## src/rtl/systolic_2x2_ctrl.sv

```systemverilog
// ---------------------------------------------------------------------------
// systolic_2x2_ctrl
//
// Sequencer for a 2x2 output-stationary systolic multiply array. One start
// request runs a full C = A x B operation: clear the PE accumulators, stream
// K_DIM operand pairs out of four BRAMs into the array edges (row 1 and
// column 1 skewed by one cycle), wait for the wavefront to drain, capture the
// four accumulators and pulse done. The controller never touches the data
// arithmetically; it only gates and delays it.
//
// Parameters
//   DATA_W     element / result width
//   K_DIM      inner dimension, 1..4 (one BRAM word per k)
//   DRAIN_CYC  cycles between the last fetch and capture, 3..15
//
// Ports
//   clk, rst                     clock, synchronous active-low reset
//   start                        request one multiply (only honoured in IDLE)
//   busy, done                   operation in progress / one-cycle completion
//   mem_en, mem_addr             shared read enable and k address to the BRAMs
//   a0_dout, a1_dout             A row 0 / row 1 BRAM data (1-cycle latency)
//   b0_dout, b1_dout             B col 0 / col 1 BRAM data
//   a0_feed, a1_feed             west edge inputs of pe00 / pe10
//   b0_feed, b1_feed             north edge inputs of pe00 / pe01
//   pe_clr                       accumulator clear to all PEs
//   c00_in .. c11_in             PE accumulator values
//   c00 .. c11                   captured results
//   op_count                     completed-operation counter (wraps)
// ---------------------------------------------------------------------------
module systolic_2x2_ctrl #(
    parameter int DATA_W    = 32,
    parameter int K_DIM     = 2,
    parameter int DRAIN_CYC = 4
) (
    input  logic              clk,
    input  logic              rst,
    input  logic              start,
    output logic              busy,
    output logic              done,
    output logic              mem_en,
    output logic [1:0]        mem_addr,
    input  logic [DATA_W-1:0] a0_dout,
    input  logic [DATA_W-1:0] a1_dout,
    input  logic [DATA_W-1:0] b0_dout,
    input  logic [DATA_W-1:0] b1_dout,
    output logic [DATA_W-1:0] a0_feed,
    output logic [DATA_W-1:0] a1_feed,
    output logic [DATA_W-1:0] b0_feed,
    output logic [DATA_W-1:0] b1_feed,
    output logic              pe_clr,
    input  logic [DATA_W-1:0] c00_in,
    input  logic [DATA_W-1:0] c01_in,
    input  logic [DATA_W-1:0] c10_in,
    input  logic [DATA_W-1:0] c11_in,
    output logic [DATA_W-1:0] c00,
    output logic [DATA_W-1:0] c01,
    output logic [DATA_W-1:0] c10,
    output logic [DATA_W-1:0] c11,
    output logic [15:0]       op_count
);

    typedef enum logic [2:0] {
        IDLE,
        CLEAR,
        FETCH,
        DRAIN,
        CAPTURE,
        DONE
    } state_t;

    // Terminal counts held at the counter width so comparisons stay 4 bits.
    localparam logic [3:0] FETCH_LAST = 4'(K_DIM - 1);
    localparam logic [3:0] DRAIN_LAST = 4'(DRAIN_CYC - 1);

    state_t              state;
    logic   [3:0]        cnt;
    logic                rd_valid;
    logic   [DATA_W-1:0] a1_skew;
    logic   [DATA_W-1:0] b1_skew;

    // Control FSM. All handshake and BRAM outputs are registered: each
    // transition loads the output values that belong to the state being
    // entered, so they are valid for the whole of that state.
    always_ff @(posedge clk) begin
        if (!rst) begin
            state    <= IDLE;
            cnt      <= 4'd0;
            busy     <= 1'b0;
            done     <= 1'b0;
            mem_en   <= 1'b0;
            mem_addr <= 2'd0;
            pe_clr   <= 1'b0;
        end else begin
            done     <= 1'b0;
            pe_clr   <= 1'b0;
            mem_en   <= 1'b0;
            mem_addr <= 2'd0;
            case (state)
                IDLE: begin
                    if (start) begin
                        state  <= CLEAR;
                        busy   <= 1'b1;
                        pe_clr <= 1'b1;
                    end
                end
                CLEAR: begin
                    state    <= FETCH;
                    cnt      <= 4'd0;
                    mem_en   <= 1'b1;
                    mem_addr <= 2'd0;
                end
                FETCH: begin
                    // cnt tracks the k index currently on mem_addr.
                    if (cnt == FETCH_LAST) begin
                        state <= DRAIN;
                        cnt   <= 4'd0;
                    end else begin
                        cnt      <= cnt + 4'd1;
                        mem_en   <= 1'b1;
                        mem_addr <= cnt[1:0] + 2'd1;
                    end
                end
                DRAIN: begin
                    if (cnt == DRAIN_LAST) begin
                        state <= CAPTURE;
                        cnt   <= 4'd0;
                    end else begin
                        cnt <= cnt + 4'd1;
                    end
                end
                CAPTURE: begin
                    state <= DONE;
                    busy  <= 1'b0;
                    done  <= 1'b1;
                end
                DONE: begin
                    state <= IDLE;
                end
                default: begin
                    state <= IDLE;
                    busy  <= 1'b0;
                end
            endcase
        end
    end

    // Datapath side: read-valid tracking, the one-cycle skew for row 1 and
    // column 1, result capture and the operation counter. The skew registers
    // load zero whenever no BRAM data is valid so the array never sees stale
    // operands while draining.
    always_ff @(posedge clk) begin
        if (!rst) begin
            rd_valid <= 1'b0;
            a1_skew  <= '0;
            b1_skew  <= '0;
            c00      <= '0;
            c01      <= '0;
            c10      <= '0;
            c11      <= '0;
            op_count <= 16'd0;
        end else begin
            rd_valid <= mem_en;
            a1_skew  <= rd_valid ? a1_dout : '0;
            b1_skew  <= rd_valid ? b1_dout : '0;
            if (state == CAPTURE) begin
                c00 <= c00_in;
                c01 <= c01_in;
                c10 <= c10_in;
                c11 <= c11_in;
            end
            op_count <= op_count + {15'd0, state == DONE};
        end
    end

    // Row 0 / column 0 go straight from the BRAM, zeroed outside valid reads.
    assign a0_feed = rd_valid ? a0_dout : '0;
    assign b0_feed = rd_valid ? b0_dout : '0;
    assign a1_feed = a1_skew;
    assign b1_feed = b1_skew;

endmodule

```

## config.mk

```make
export PLATFORM = ihp-sg13g2
export DESIGN_NAME = systolic_2x2_ctrl
export DESIGN_NICKNAME = d
export VERILOG_FILES = /design/src/rtl/systolic_2x2_ctrl.sv
export SDC_FILE = /design/constraint.sdc
export NUM_CORES = 1
export LEC_CHECK = 0
export ABC_AREA = 1
export BUFFER_PORTS_ARGS = -buffer_cell sg13g2_buf_2
export CAP_MARGIN = 15
export CORE_AREA = 24 24 262 265
export CTS_CLUSTER_DIAMETER = 120
export DETAILED_ROUTE_END_ITERATION = 12
export DIE_AREA = 0 0 286 289
export GPL_ROUTABILITY_DRIVEN = 1
export PLACE_DENSITY = 0.59
export SLEW_MARGIN = 10
export SYNTH_ARGS = -nofsm -noshare
export SYNTH_HDL_FRONTEND = slang
export SYNTH_SLANG_ARGS = --single-unit
```

## constraint.sdc

```tcl
create_clock -name clk -period 2.1 [get_ports clk]
set_clock_uncertainty 0.1 [all_clocks]
set_input_delay 0.42 -clock clk [delete_from_list [all_inputs] [get_ports clk]]
set_output_delay 0.42 -clock clk [all_outputs]
set_load 0.005 [all_outputs]
```

---- Word level (Yosys, flattened, before mapping) ----
Cells that the tools add are included.
operators by class
  add/sub/neg operators ................... 3
  equal/unequal tests ..................... 10
  mux-type cells .......................... 15
  bitwise operators ....................... 3
  reduce and logical (&&, ||, !) cells .... 8
operators by type and width
  operator                                       number
  2-to-1 mux 32 bit                              2
  adder 16 x 1 -> 16 bit                         1
  case mux 3 bit (5 select lines)                1
  case mux 4 bit (3 select lines)                1
  2-to-1 mux 3 bit                               3
  2-to-1 mux 4 bit                               2
  == test 3 x 2 -> 1 bit, second input constant  2
  == test 3 bit, second input constant           2
  inequality test 2 bit, second input constant   3
  AND reduction 2 bit                            3
  adder 4 x 1 -> 4 bit, second input constant    1
  == test 4 x 1 -> 1 bit, second input constant  1
  == test 4 x 2 -> 1 bit, second input constant  1
  2-to-1 mux 1 bit                               4
  case mux 1 bit (2 select lines)                2
  OR reduction 4 bit                             1
  == test 3 x 1 -> 1 bit, second input constant  1
  zero test 3 bit                                1
  NOT 1 bit                                      3
  AND reduction 3 bit                            1
  nonzero test 3 bit                             1
  OR reduction 3 bit                             1
  adder 2 x 1 -> 2 bit, second input constant    1
storage, ports and cells
  register bits ........................... 222
  input port bits ......................... 259
  output and inout port bits .............. 278
  word-level logic and storage cells ...... 54

---- Logic depth before layout (Yosys ltp) ----
Gate-level depths: netlist of the first run.
  depth after elaboration ................. 4
  depth in mapped cells ................... 12
  depth with buffers taken out ............ 12

---- Least setup slack after synthesis of the first run ----
No wires, ideal clock.
  kind .................................... flip-flop to flip-flop
  start point ............................. register state[2]
  end point ............................... register op_count[15]
  library setup time ...................... 0.120 ns
  arrival time ............................ 1.522 ns
  data required time ...................... 1.880 ns
  slack ................................... 0.359 ns
  cell stages (with the launch flop) ...... 13
  buffers on the path ..................... 1
  clock period less this slack ............ 1.741 ns
  path through ............................ dfrbpq_1 > buf_16 > nand3_1 > nor3_2 > nand3_1 > nor3_2 > nand3_1 > nor3_2 > nand3_1 > nor3_2 > nand2_2 > nand2b_2 > nor2b_2
between the ends
  cells in the longest elaborated chain, start to end .. 2
ends and longest elaborated chain
  what                    RTL line  source
  start, declared         75        state_t state;
  start signal, assigned  86        state <= IDLE;
  start signal, assigned  101       state <= CLEAR;
  start signal, assigned  107       state <= FETCH;
  == test 3 bit           171       op_count <= op_count + {15'd0, state == DONE};
  adder 16 x 1 -> 16 bit  171
  end signal, assigned    171
  end, declared           59        output logic [15:0] op_count
No other way between the ends.
A chain may end at the register's enable or synchronous reset.

---- Final worst setup path of the first run ----
  start point ............................. register state[1]
  end point ............................... register op_count[15]
The elaborated chain is that of the path after synthesis.

==> metrics.md, run 1 <==
| Metric | Value |
|---|---|
| Library cells used by synthesis | 23 |
| Seq/Total Area, Yosys | 64.6% |
| Most frequent cells after synthesis | 222 x dfrbpq_1, 219 x inv_1, 138 x a21oi_1, 134 x o21ai_1, 80 x nand2_1 |
| Worst-Margin Slew | 0.292 ns |
| Post-route DRC violation count | 0 |
| Initial antenna violation count | 0 |
| Area grow syn2layout | 48.5% |
| GR Util All Layers | 7.48% |
| Nets | 2085 |
| CP Buf/Inv Count | 1 |
| Pre-CTS WS | 0.191 ns |
| Filler instances | 3504 |
| Final non-filler cell total | 1825 |
| Core Region | 56600 sq um |
| Slew headroom | 88.4% |
| Worst r2r src | state[1] |
| IO Pins | 537 |
| Pwr/cell area | 426 nW/um^2 |
| Routed wire length | 50000 microns |
| Drt first pass iters | 4 |
| Achievable frequency | 512 MHz |
| Die area | 82700 sq um |
| Required @ worst endpoint | 2.18 ns |
| CTS Hold Buffers Added | 0 |
| H-tree depth | 2 |
| Worst reg2reg endpoint | op_count[15] |
| ANT nets after route | 0 |
| Pins over their fanout limit | 0 |
| Dpl hpwl | 43100 microns |
| Slowest CP cell | dfrbpq_1 |
| 1st-iter DRT viols | 285 |
| Worst Path Arrival | 2.03 ns |
| Vias per Instance | 4.70 |
| Clk sinks | 222 |
| Metal3 WL | 24400 microns |
| Final setup fails | 0 |
| Leak | 2110 nW |
| Hold Crit Depth | 1 |
| Maximum VDD drop | 11.3 mV |
| CTS tree | built |
| Rows | 63 |
| Max incr delay on CP | 0.22 ns |
| Largest net degree at the start of global routing | 9 |
| FF+latch count, synth | 222 |
| Global-route wire length before repair | 69200 microns |
| Synthesized area | 16800 sq um |
| Synth area leaders | dfrbpq_1 65%, a21oi_1 7.4%, o21ai_1 7.2%, inv_1 7.1%, nor2b_1 3.5% |
| Synth top area share | 64.6% |
| DRT Metal2 WL | 25000 microns |
| Max Cap Viol | 0 |
| R2r setup slk | 0.15 ns |
| # port buffers | 536 |
| Status | finished, final reports clean |
| CTS clk-pin slew, worst paths | 0.03 ns |
| Vias in the first global route | 8846 |
| Die Wd | 286 microns |
| Die Y | 289 microns |
| CP Class | reg2reg |
| Period utilization | 93.0% |
| Critical path endpoint category | flip-flop |
| Post-Place Cells | 1778 |
| N_taps | 0 |
| Total number of vias | 8575 |
| Postcts setup bufs | 0 |
| Largest area contributor in the netlist | dfrbpq_1 |
| Synth Instances | 989 |
| Critical-path cell list | inv_4 > nand3_1 > nor3_2 > nand3_1 > nor3_2 > nand3_1 > nor3_2 > nand3_1 > nor3_2 > nand2_2 > nand2b_2 > nor2b_2 |
| Fin. Hold Viols | 0 |
| Yosys Warn Count | 1 |
| Routed length per instance | 27.4 microns |
| Top FF cell, synth | dfrbpq_1 |
| Top Metal Used | Metal4 |
| Num CTS Buffers | 33 |
| Max-slew violations | 0 |
| WHS Endpoint | cnt[3] |
| Count leader, synth | dfrbpq_1 |
| Critical path fanouts, max | 5 |
| CTS root buf | buf_8 |
| Family with the most delay on the worst path | simple AND/OR/NAND/NOR gates |
| Total gr overflow | 0 |
| Worst hold path startpoint | cnt[3] |
| Hold Crit Class | reg2reg |
| Setup crit start kind | flip-flop |
| Antenna Cells | 0 |
| Reg2reg path depth | 12 |
| CTS resizes | 0 |
| Worst setup margin | 0.147 ns |
| Metal4 WL | 576 microns |
| GP Congestion | 0.654 |
| Crit path from | state[1] |
| Clock Latency Late Sink | 0.30 ns |
| Initial core utilization | 29.8% |
| Share of cells above drive strength 1 | 32.1% |
| Syn_area_per_cell | 17.0 sq um |
| Clock tree buffer depth | 3 |
| Crit path time final | 1.95 ns |
## worst max-delay path by stage
stage | end | slack, ns | cells after the start
2_1_floorplan | op_count[15] | 0.36 | 12
3_3_place_gp | op_count[15] | 0.21 | 12
3_5_place_dp | op_count[15] | 0.19 | 11
4_1_cts | op_count[15] | 0.17 | 11
5_1_grt | op_count[15] | -0.0005 | 12
6_report | op_count[15] | 0.15 | 12
## placed cells by master (no fill, tap or decap)
| master | count |
|---|---|
| buf_2 | 543 |
| dfrbpq_1 | 222 |
| tiehi | 222 |
| inv_1 | 219 |
| a21oi_1 | 138 |
| o21ai_1 | 134 |
| buf_1 | 102 |
| nand2_1 | 80 |
| nor2b_1 | 65 |
| buf_16 | 28 |
| nor2_1 | 23 |
| nor3_1 | 19 |
| nand3_1 | 9 |
| buf_8 | 6 |
| nor3_2 | 4 |
| nand4_1 | 2 |
| inv_4 | 1 |
| nand2_2 | 1 |
| nor4_1 | 1 |
| xnor2_1 | 1 |
| nand2b_1 | 1 |
| a22oi_1 | 1 |
| nand2b_2 | 1 |
| nor2b_2 | 1 |
| inv_2 | 1 |
## where the power goes
| part | total [mW] | internal, mW | switching [mW] |
|---|---|---|---|
| Combinational | 1.14 | 0.516 | 0.624 |
| Sequential | 6.23 | 6.13 | 0.101 |
| Clock | 3.29 | 2.10 | 1.18 |
## per-layer routing
layer,vias to the layer above,global-route usage (%)
Metal5,-,0
Metal4,0,0.108
Metal3,63,13.2
Metal2,3816,16.9
Metal1,4696,-
## registers in the layout, summed over array words and instances (netlist names)
signal,count
a1_feed,32
rd_valid,1
op_count,16
mem_addr,2
c01,32
mem_en,1
cnt,4
c10,32
b1_feed,32
c11,32
pe_clr,1
state,3
busy,1
c00,32
done,1
## area by class of cell
cell class	instances	area (sq um)	area share [%]
clock buffer	33	1390	5.55
clock inverter	1	7.26	0.0290
inverter	220	1200	4.81
multi-input combinational	481	4230	16.9
sequential	222	10900	43.5
tie	222	1610	6.44
timing repair buffer	646	5690	22.8
## cell families (layout without fill, tap and decap cells)
logic type | count (synthesis) | count (layout) | synth area share (%)
flip-flops | 222 | 222 | 64.6
other | 1 | 222 | 0.0431
XOR/XNOR | 1 | 1 | 0.0862
AND/OR/NAND/NOR | 207 | 207 | 10.3
AO/OA/AOI/OAI | 273 | 273 | 14.7
buffers and inverters | 285 | 900 | 10.3
## stage by stage
step           total power, mW  setup TNS [ns]  area [sq um]  util (%)  hold slack, ns
5_1_grt                   11.0       -0.000503         25000      44.2           0.127
2_1_floorplan             6.80               0         18400         -           0.146
6_report                  10.7               0         25000      44.2           0.167
3_3_place_gp              7.41               0         23500      41.6           0.160
3_5_place_dp              7.43               0         23500      41.6           0.164
4_1_cts                   10.7               0         24900      44.0           0.134
Power figures use the tool's default switching activity.
==> inputs of run 2 (changes only) <==
PLACE_DENSITY = 0.61   (was 0.59)
clock period = 1.7 ns   (was 2.1 ns; I/O delays follow)
==> run 2 against run 1 <==
- clock-buffer cell count stayed put
- via count is 0.52% lower
- die area stayed put
- sequential share of layout area is 0.33 points lower
- register-to-register slack worse by 0.096 ns
- worst hold slack worse by 0.082 ns
- sequential power is 23% higher
- utilization is 0.36 points higher
- total power is 24% higher
- non-clock buffer count is 14 higher
- largest power group unchanged
==> metrics.md, run 2 (synthesis results as in run 1) <==
| Metric | Value |
|---|---|
| Max-slew violations | 0 |
| Worst r2r src | state[1] |
| TNS Setup | 0 ns |
| Crit path time final | 1.65 ns |
| Share of cells above drive strength 1 | 32.7% |
| Slew headroom | 87.2% |
| Routed wire length | 51200 microns |
| CTS Hold Buffers Added | 0 |
| RSZ-0062 raised after global routing | yes |
| GR Util All Layers | 7.70% |
| Total gr overflow | 0 |
| Max Cap Viol | 0 |
| Vias in the first global route | 8797 |
| Filler instances | 3516 |
| Total number of vias | 8530 |
| Most common cell after layout, fill and taps aside | buf_2 |
| GP Congestion | 0.653 |
| Maximum VDD drop | 7.11 mV |
| Routed length per instance | 27.8 microns |
| R2r setup slk | 0.05 ns |
| Status | finished, final reports clean |
| Clk sinks | 222 |
| Num CTS Buffers | 33 |
| Final Hold Slack | 0.0849 ns |
| Reg2reg path depth | 12 |
| WHS Endpoint | b1_feed[28] |
| CTS tree | built |
| Largest net degree at the start of global routing | 9 |
| Die Y | 289 microns |
| Worst setup margin | 0.0513 ns |
| Post-route DRC violation count | 0 |
| Area grow syn2layout | 49.7% |
| Setup crit start kind | flip-flop |
| CTS root buf | buf_8 |
| Pre-CTS WS | 0.0674 ns |
| IO Pins | 537 |
| Worst reg2reg endpoint | op_count[15] |
| Commonest non-fill, non-tap cells in the layout | 545 x buf_2, 222 x tiehi, 219 x inv_1, 219 x dfrbpq_1, 138 x a21oi_1 |
| CP Class | reg2reg |
| Hold Crit Depth | 2 |
| Worst hold path startpoint | b1_dout[28] |
| Initial core utilization | 29.8% |
| Fin. Hold Viols | 0 |
| CTS clk-pin slew, worst paths | 0.03 ns |
| Antenna Cells | 0 |
| Die area | 82700 sq um |
| Core Region | 56600 sq um |
| Die Wd | 286 microns |
| Drt first pass iters | 4 |
| Dpl hpwl | 44100 microns |
| N_taps | 0 |
| Non-Filler Cell Area, Final | 25200 sq um |
| Critical path endpoint category | flip-flop |
| Worst-Margin Slew | 0.321 ns |
| Initial antenna violation count | 0 |
| Worst Path Arrival | 1.72 ns |
| Leak | 2090 nW |
| Critical path fanouts, max | 4 |
| ANT nets after route | 0 |
| # port buffers | 536 |
| Vias per Instance | 4.64 |
| Nets | 2099 |
| Required @ worst endpoint | 1.77 ns |
| Final Core Density | 44.6% |
| Hold Crit Class | in2reg |
| DP Area | 23700 sq um |
| Rows | 63 |
| Pwr/cell area | 526 nW/um^2 |
| 1st-iter DRT viols | 427 |
| H-tree depth | 2 |
| Clock tree buffer depth | 3 |
| Achievable frequency | 607 MHz |
| Global-route wire length before repair | 71200 microns |
| Pins over their fanout limit | 0 |
| Clock Latency Late Sink | 0.29 ns |
| Final setup fails | 0 |
| Period utilization | 97.0% |
[run 2: report_power, final]
group	switching, mW	internal [mW]
clock network	1.48	2.60
registers	0.113	7.58
logic	0.808	0.676
total	2.40	10.9
[run 2: stage by stage]
stage,total power [mW],cells
3_5_place_dp,9.23,1797
5_1_grt,13.7,1839
4_1_cts,13.3,1831
6_report,13.3,1839
3_3_place_gp,9.20,1795
2_1_floorplan,8.40,1210
[run 2: timing repair]
action                                  4_1_cts  5_1_grt
setup buffers                                 0        8
endpoints found under the setup margin        5       12
pin swaps                                     0        5
gates resized for setup                       1        4
[run 2: worst max path at each step]
stage | end | cells past startpoint | start
6_report | op_count[15] | 12 | state[1]
5_1_grt | op_count[15] | 12 | state[1]
4_1_cts | b0_feed[8] | 6 | rd_valid
3_5_place_dp | op_count[15] | 12 | state[1]
3_3_place_gp | op_count[15] | 12 | state[1]
2_1_floorplan | op_count[15] | 12 | state[2]
[run 2: worst max-delay path, cell delays in order, from the launching register on]
cell and delay [ns]:
dfrbpq_2 0.19, inv_4 0.03, nand3_1 0.09, nor3_2 0.10
nand3_1 0.13, nor3_2 0.10, nand3_1 0.13, nor3_2 0.10
nand3_1 0.17, nor3_2 0.18, nand2_2 0.09, nand2b_2 0.04
nor2b_2 0.09
[run 2: area by class of cell]
type	count	area (sq um)	share of cell area, %
clock buffers	33	1390	5.51
flip-flops and latches	222	10900	43.2
inverters	220	1200	4.77
repair buffers	660	5880	23.3
multi-input cells	481	4240	16.8
tie cells	222	1610	6.39
clock inverters	1	7.26	0.0288
[run 2: per-layer routing]
metal	global-route usage, %	routed length [microns]	up-vias
Metal5	0	0	-
Metal4	0.0922	718	0
Metal3	12.8	23800	95
Metal2	18.3	26600	3711
Metal1	-	-	4724
==> inputs of run 3 (changes only) <==
PLACE_DENSITY = default   (was 0.61)
==> run 3 against run 2 <==
- die area unchanged
- clock power about the same
- non-clock buffer count fell by 8
- sequential power is essentially flat
- critical endpoint unchanged
==> metrics.md, run 3 (synthesis results as in run 1) <==
| Metric | Value |
|---|---|
| Power Total | 13.2 mW |
| Total gr overflow | 0 |
| Final non-filler cell total | 1831 |
| # port buffers | 536 |
| Clock Latency Late Sink | 0.30 ns |
| Core Region | 56600 sq um |
| Share of cells above drive strength 1 | 32.6% |
| ANT nets after route | 0 |
| GP Congestion | 0.668 |
| GR Util All Layers | 7.51% |
| Routed length per instance | 27.5 microns |
| Clock tree buffer depth | 3 |
| Total number of vias | 8713 |
| Critical-path cell list | inv_4 > nand3_1 > nor3_2 > nand3_1 > nor3_2 > nand3_1 > nor3_2 > nand3_1 > nor3_2 > nand2_2 > nand2b_2 > nor2b_2 |
| Post-route DRC violation count | 0 |
| Metal3 WL | 23700 microns |
| CTS tree | built |
| Crit path time final | 1.69 ns |
| Clk sinks | 222 |
| Initial core utilization | 29.8% |
| Fin. Hold Viols | 0 |
| Global-route wire length before repair | 69600 microns |
| CP Buf/Inv Count | 1 |
| Achievable frequency | 591 MHz |
| DRT Metal2 WL | 26100 microns |
| Dpl hpwl | 43100 microns |
| Die area | 82700 sq um |
| Pwr/cell area | 528 nW/um^2 |
| CTS Hold Buffers Added | 0 |
| Slowest CP cell | nor3_2 |
| Antenna Cells | 0 |
| DP Area | 23600 sq um |
| N_taps | 0 |
| Num CTS Buffers | 33 |
| Worst-Margin Slew | 0.289 ns |
| Slew headroom | 88.5% |
| CTS root buf | buf_8 |
| Critical path fanouts, max | 4 |
| Die Wd | 286 microns |
| CTS clk-pin slew, worst paths | 0.03 ns |
| Final Core Density | 44.3% |
| Drt first pass iters | 4 |
| Top Metal Used | Metal5 |
| Max Cap Viol | 0 |
| Vias in the first global route | 8677 |
| Rows | 63 |
| Worst Path Arrival | 1.77 ns |
| Critical path endpoint category | flip-flop |
| Setup crit start kind | flip-flop |
| Final setup fails | 0 |
| Nets | 2091 |
| Non-Filler Cell Area, Final | 25100 sq um |
| Required @ worst endpoint | 1.78 ns |
| Pins over their fanout limit | 0 |
| Max-slew violations | 0 |
| Die Y | 289 microns |
| Largest net degree at the start of global routing | 9 |
| Initial antenna violation count | 0 |
| IO Pins | 537 |
| Most common cell after layout, fill and taps aside | buf_2 |
| Maximum VDD drop | 11.5 mV |
| H-tree depth | 2 |
| Commonest non-fill, non-tap cells in the layout | 548 x buf_2, 222 x tiehi, 219 x inv_1, 219 x dfrbpq_1, 138 x a21oi_1 |
| Family with the most delay on the worst path | simple AND/OR/NAND/NOR gates |
| Area grow syn2layout | 48.9% |
| Status | finished, final reports clean |
| Metal4 WL | 581 microns |
| 1st-iter DRT viols | 482 |
| Max incr delay on CP | 0.20 ns |
| Hold Crit Class | in2reg |
| Routed wire length | 50300 microns |
| Post-Place Cells | 1793 |
| Period utilization | 99.6% |
| TNS Setup | 0 ns |
| Vias per Instance | 4.76 |
| R2r setup slk | 0.007 ns |
| RSZ-0062 raised after global routing | yes |
| CP Class | reg2reg |
| Leak | 2110 nW |
[run 3: area by class of cell]
| type | instances | area (sq um) |
|---|---|---|
| Inverter | 220 | 1200 |
| Tie cell | 222 | 1610 |
| Timing Repair Buffer | 652 | 5750 |
| Clock inverter | 1 | 7.26 |
| Multi-Input combinational cell | 481 | 4230 |
| Clock buffer | 33 | 1390 |
| Sequential cell | 222 | 10900 |
| Fill cell | 3462 | 31500 |
[run 3: repair_timing]
item	in CTS	in global routing
endpoints found under the hold margin	0	0
setup buffers	0	4
setup endpoints to repair	0	28
gates resized for setup	0	4
[run 3: per-stage QoR]
step	hold WS (ns)	worst slack, ns
final	0.0889	0.00707
after global routing	0.0574	-0.127
after CTS	0.0661	0.0356
after detailed placement	0.171	0.0597
after global placement	0.163	0.0843
after floorplan	0.146	-0.0155
[run 3: power by group]
group	switching [mW]	internal, mW
Clock	1.49	2.60
Combinational	0.806	0.649
Sequential	0.111	7.58
[run 3: worst paths after layout]
kind / start / endpoint / cells after the start
worst max-delay path: state[1] / op_count[15] / 12
worst min-delay path: b1_dout[27] / b1_feed[27] / 2
worst max register to register: state[1] / op_count[15] / 12
worst min register to register: cnt[3] / cnt[3] / 1
[run 3: layer usage]
layer | track usage (%) | vias to the layer above
Metal4 | 0 | 2
Metal1 | - | 4711
Metal5 | 0 | -
Metal3 | 12.5 | 130
Metal2 | 17.9 | 3870
[run 3: worst register-to-register path, stage by stage, from the launching register on]
cell,delay [ns]
dfrbpq_2,0.19
inv_4,0.03
nand3_1,0.10
nor3_2,0.10
nand3_1,0.13
nor3_2,0.10
nand3_1,0.12
nor3_2,0.11
nand3_1,0.17
nor3_2,0.20
nand2_2,0.09
nand2b_2,0.04
nor2b_2,0.09
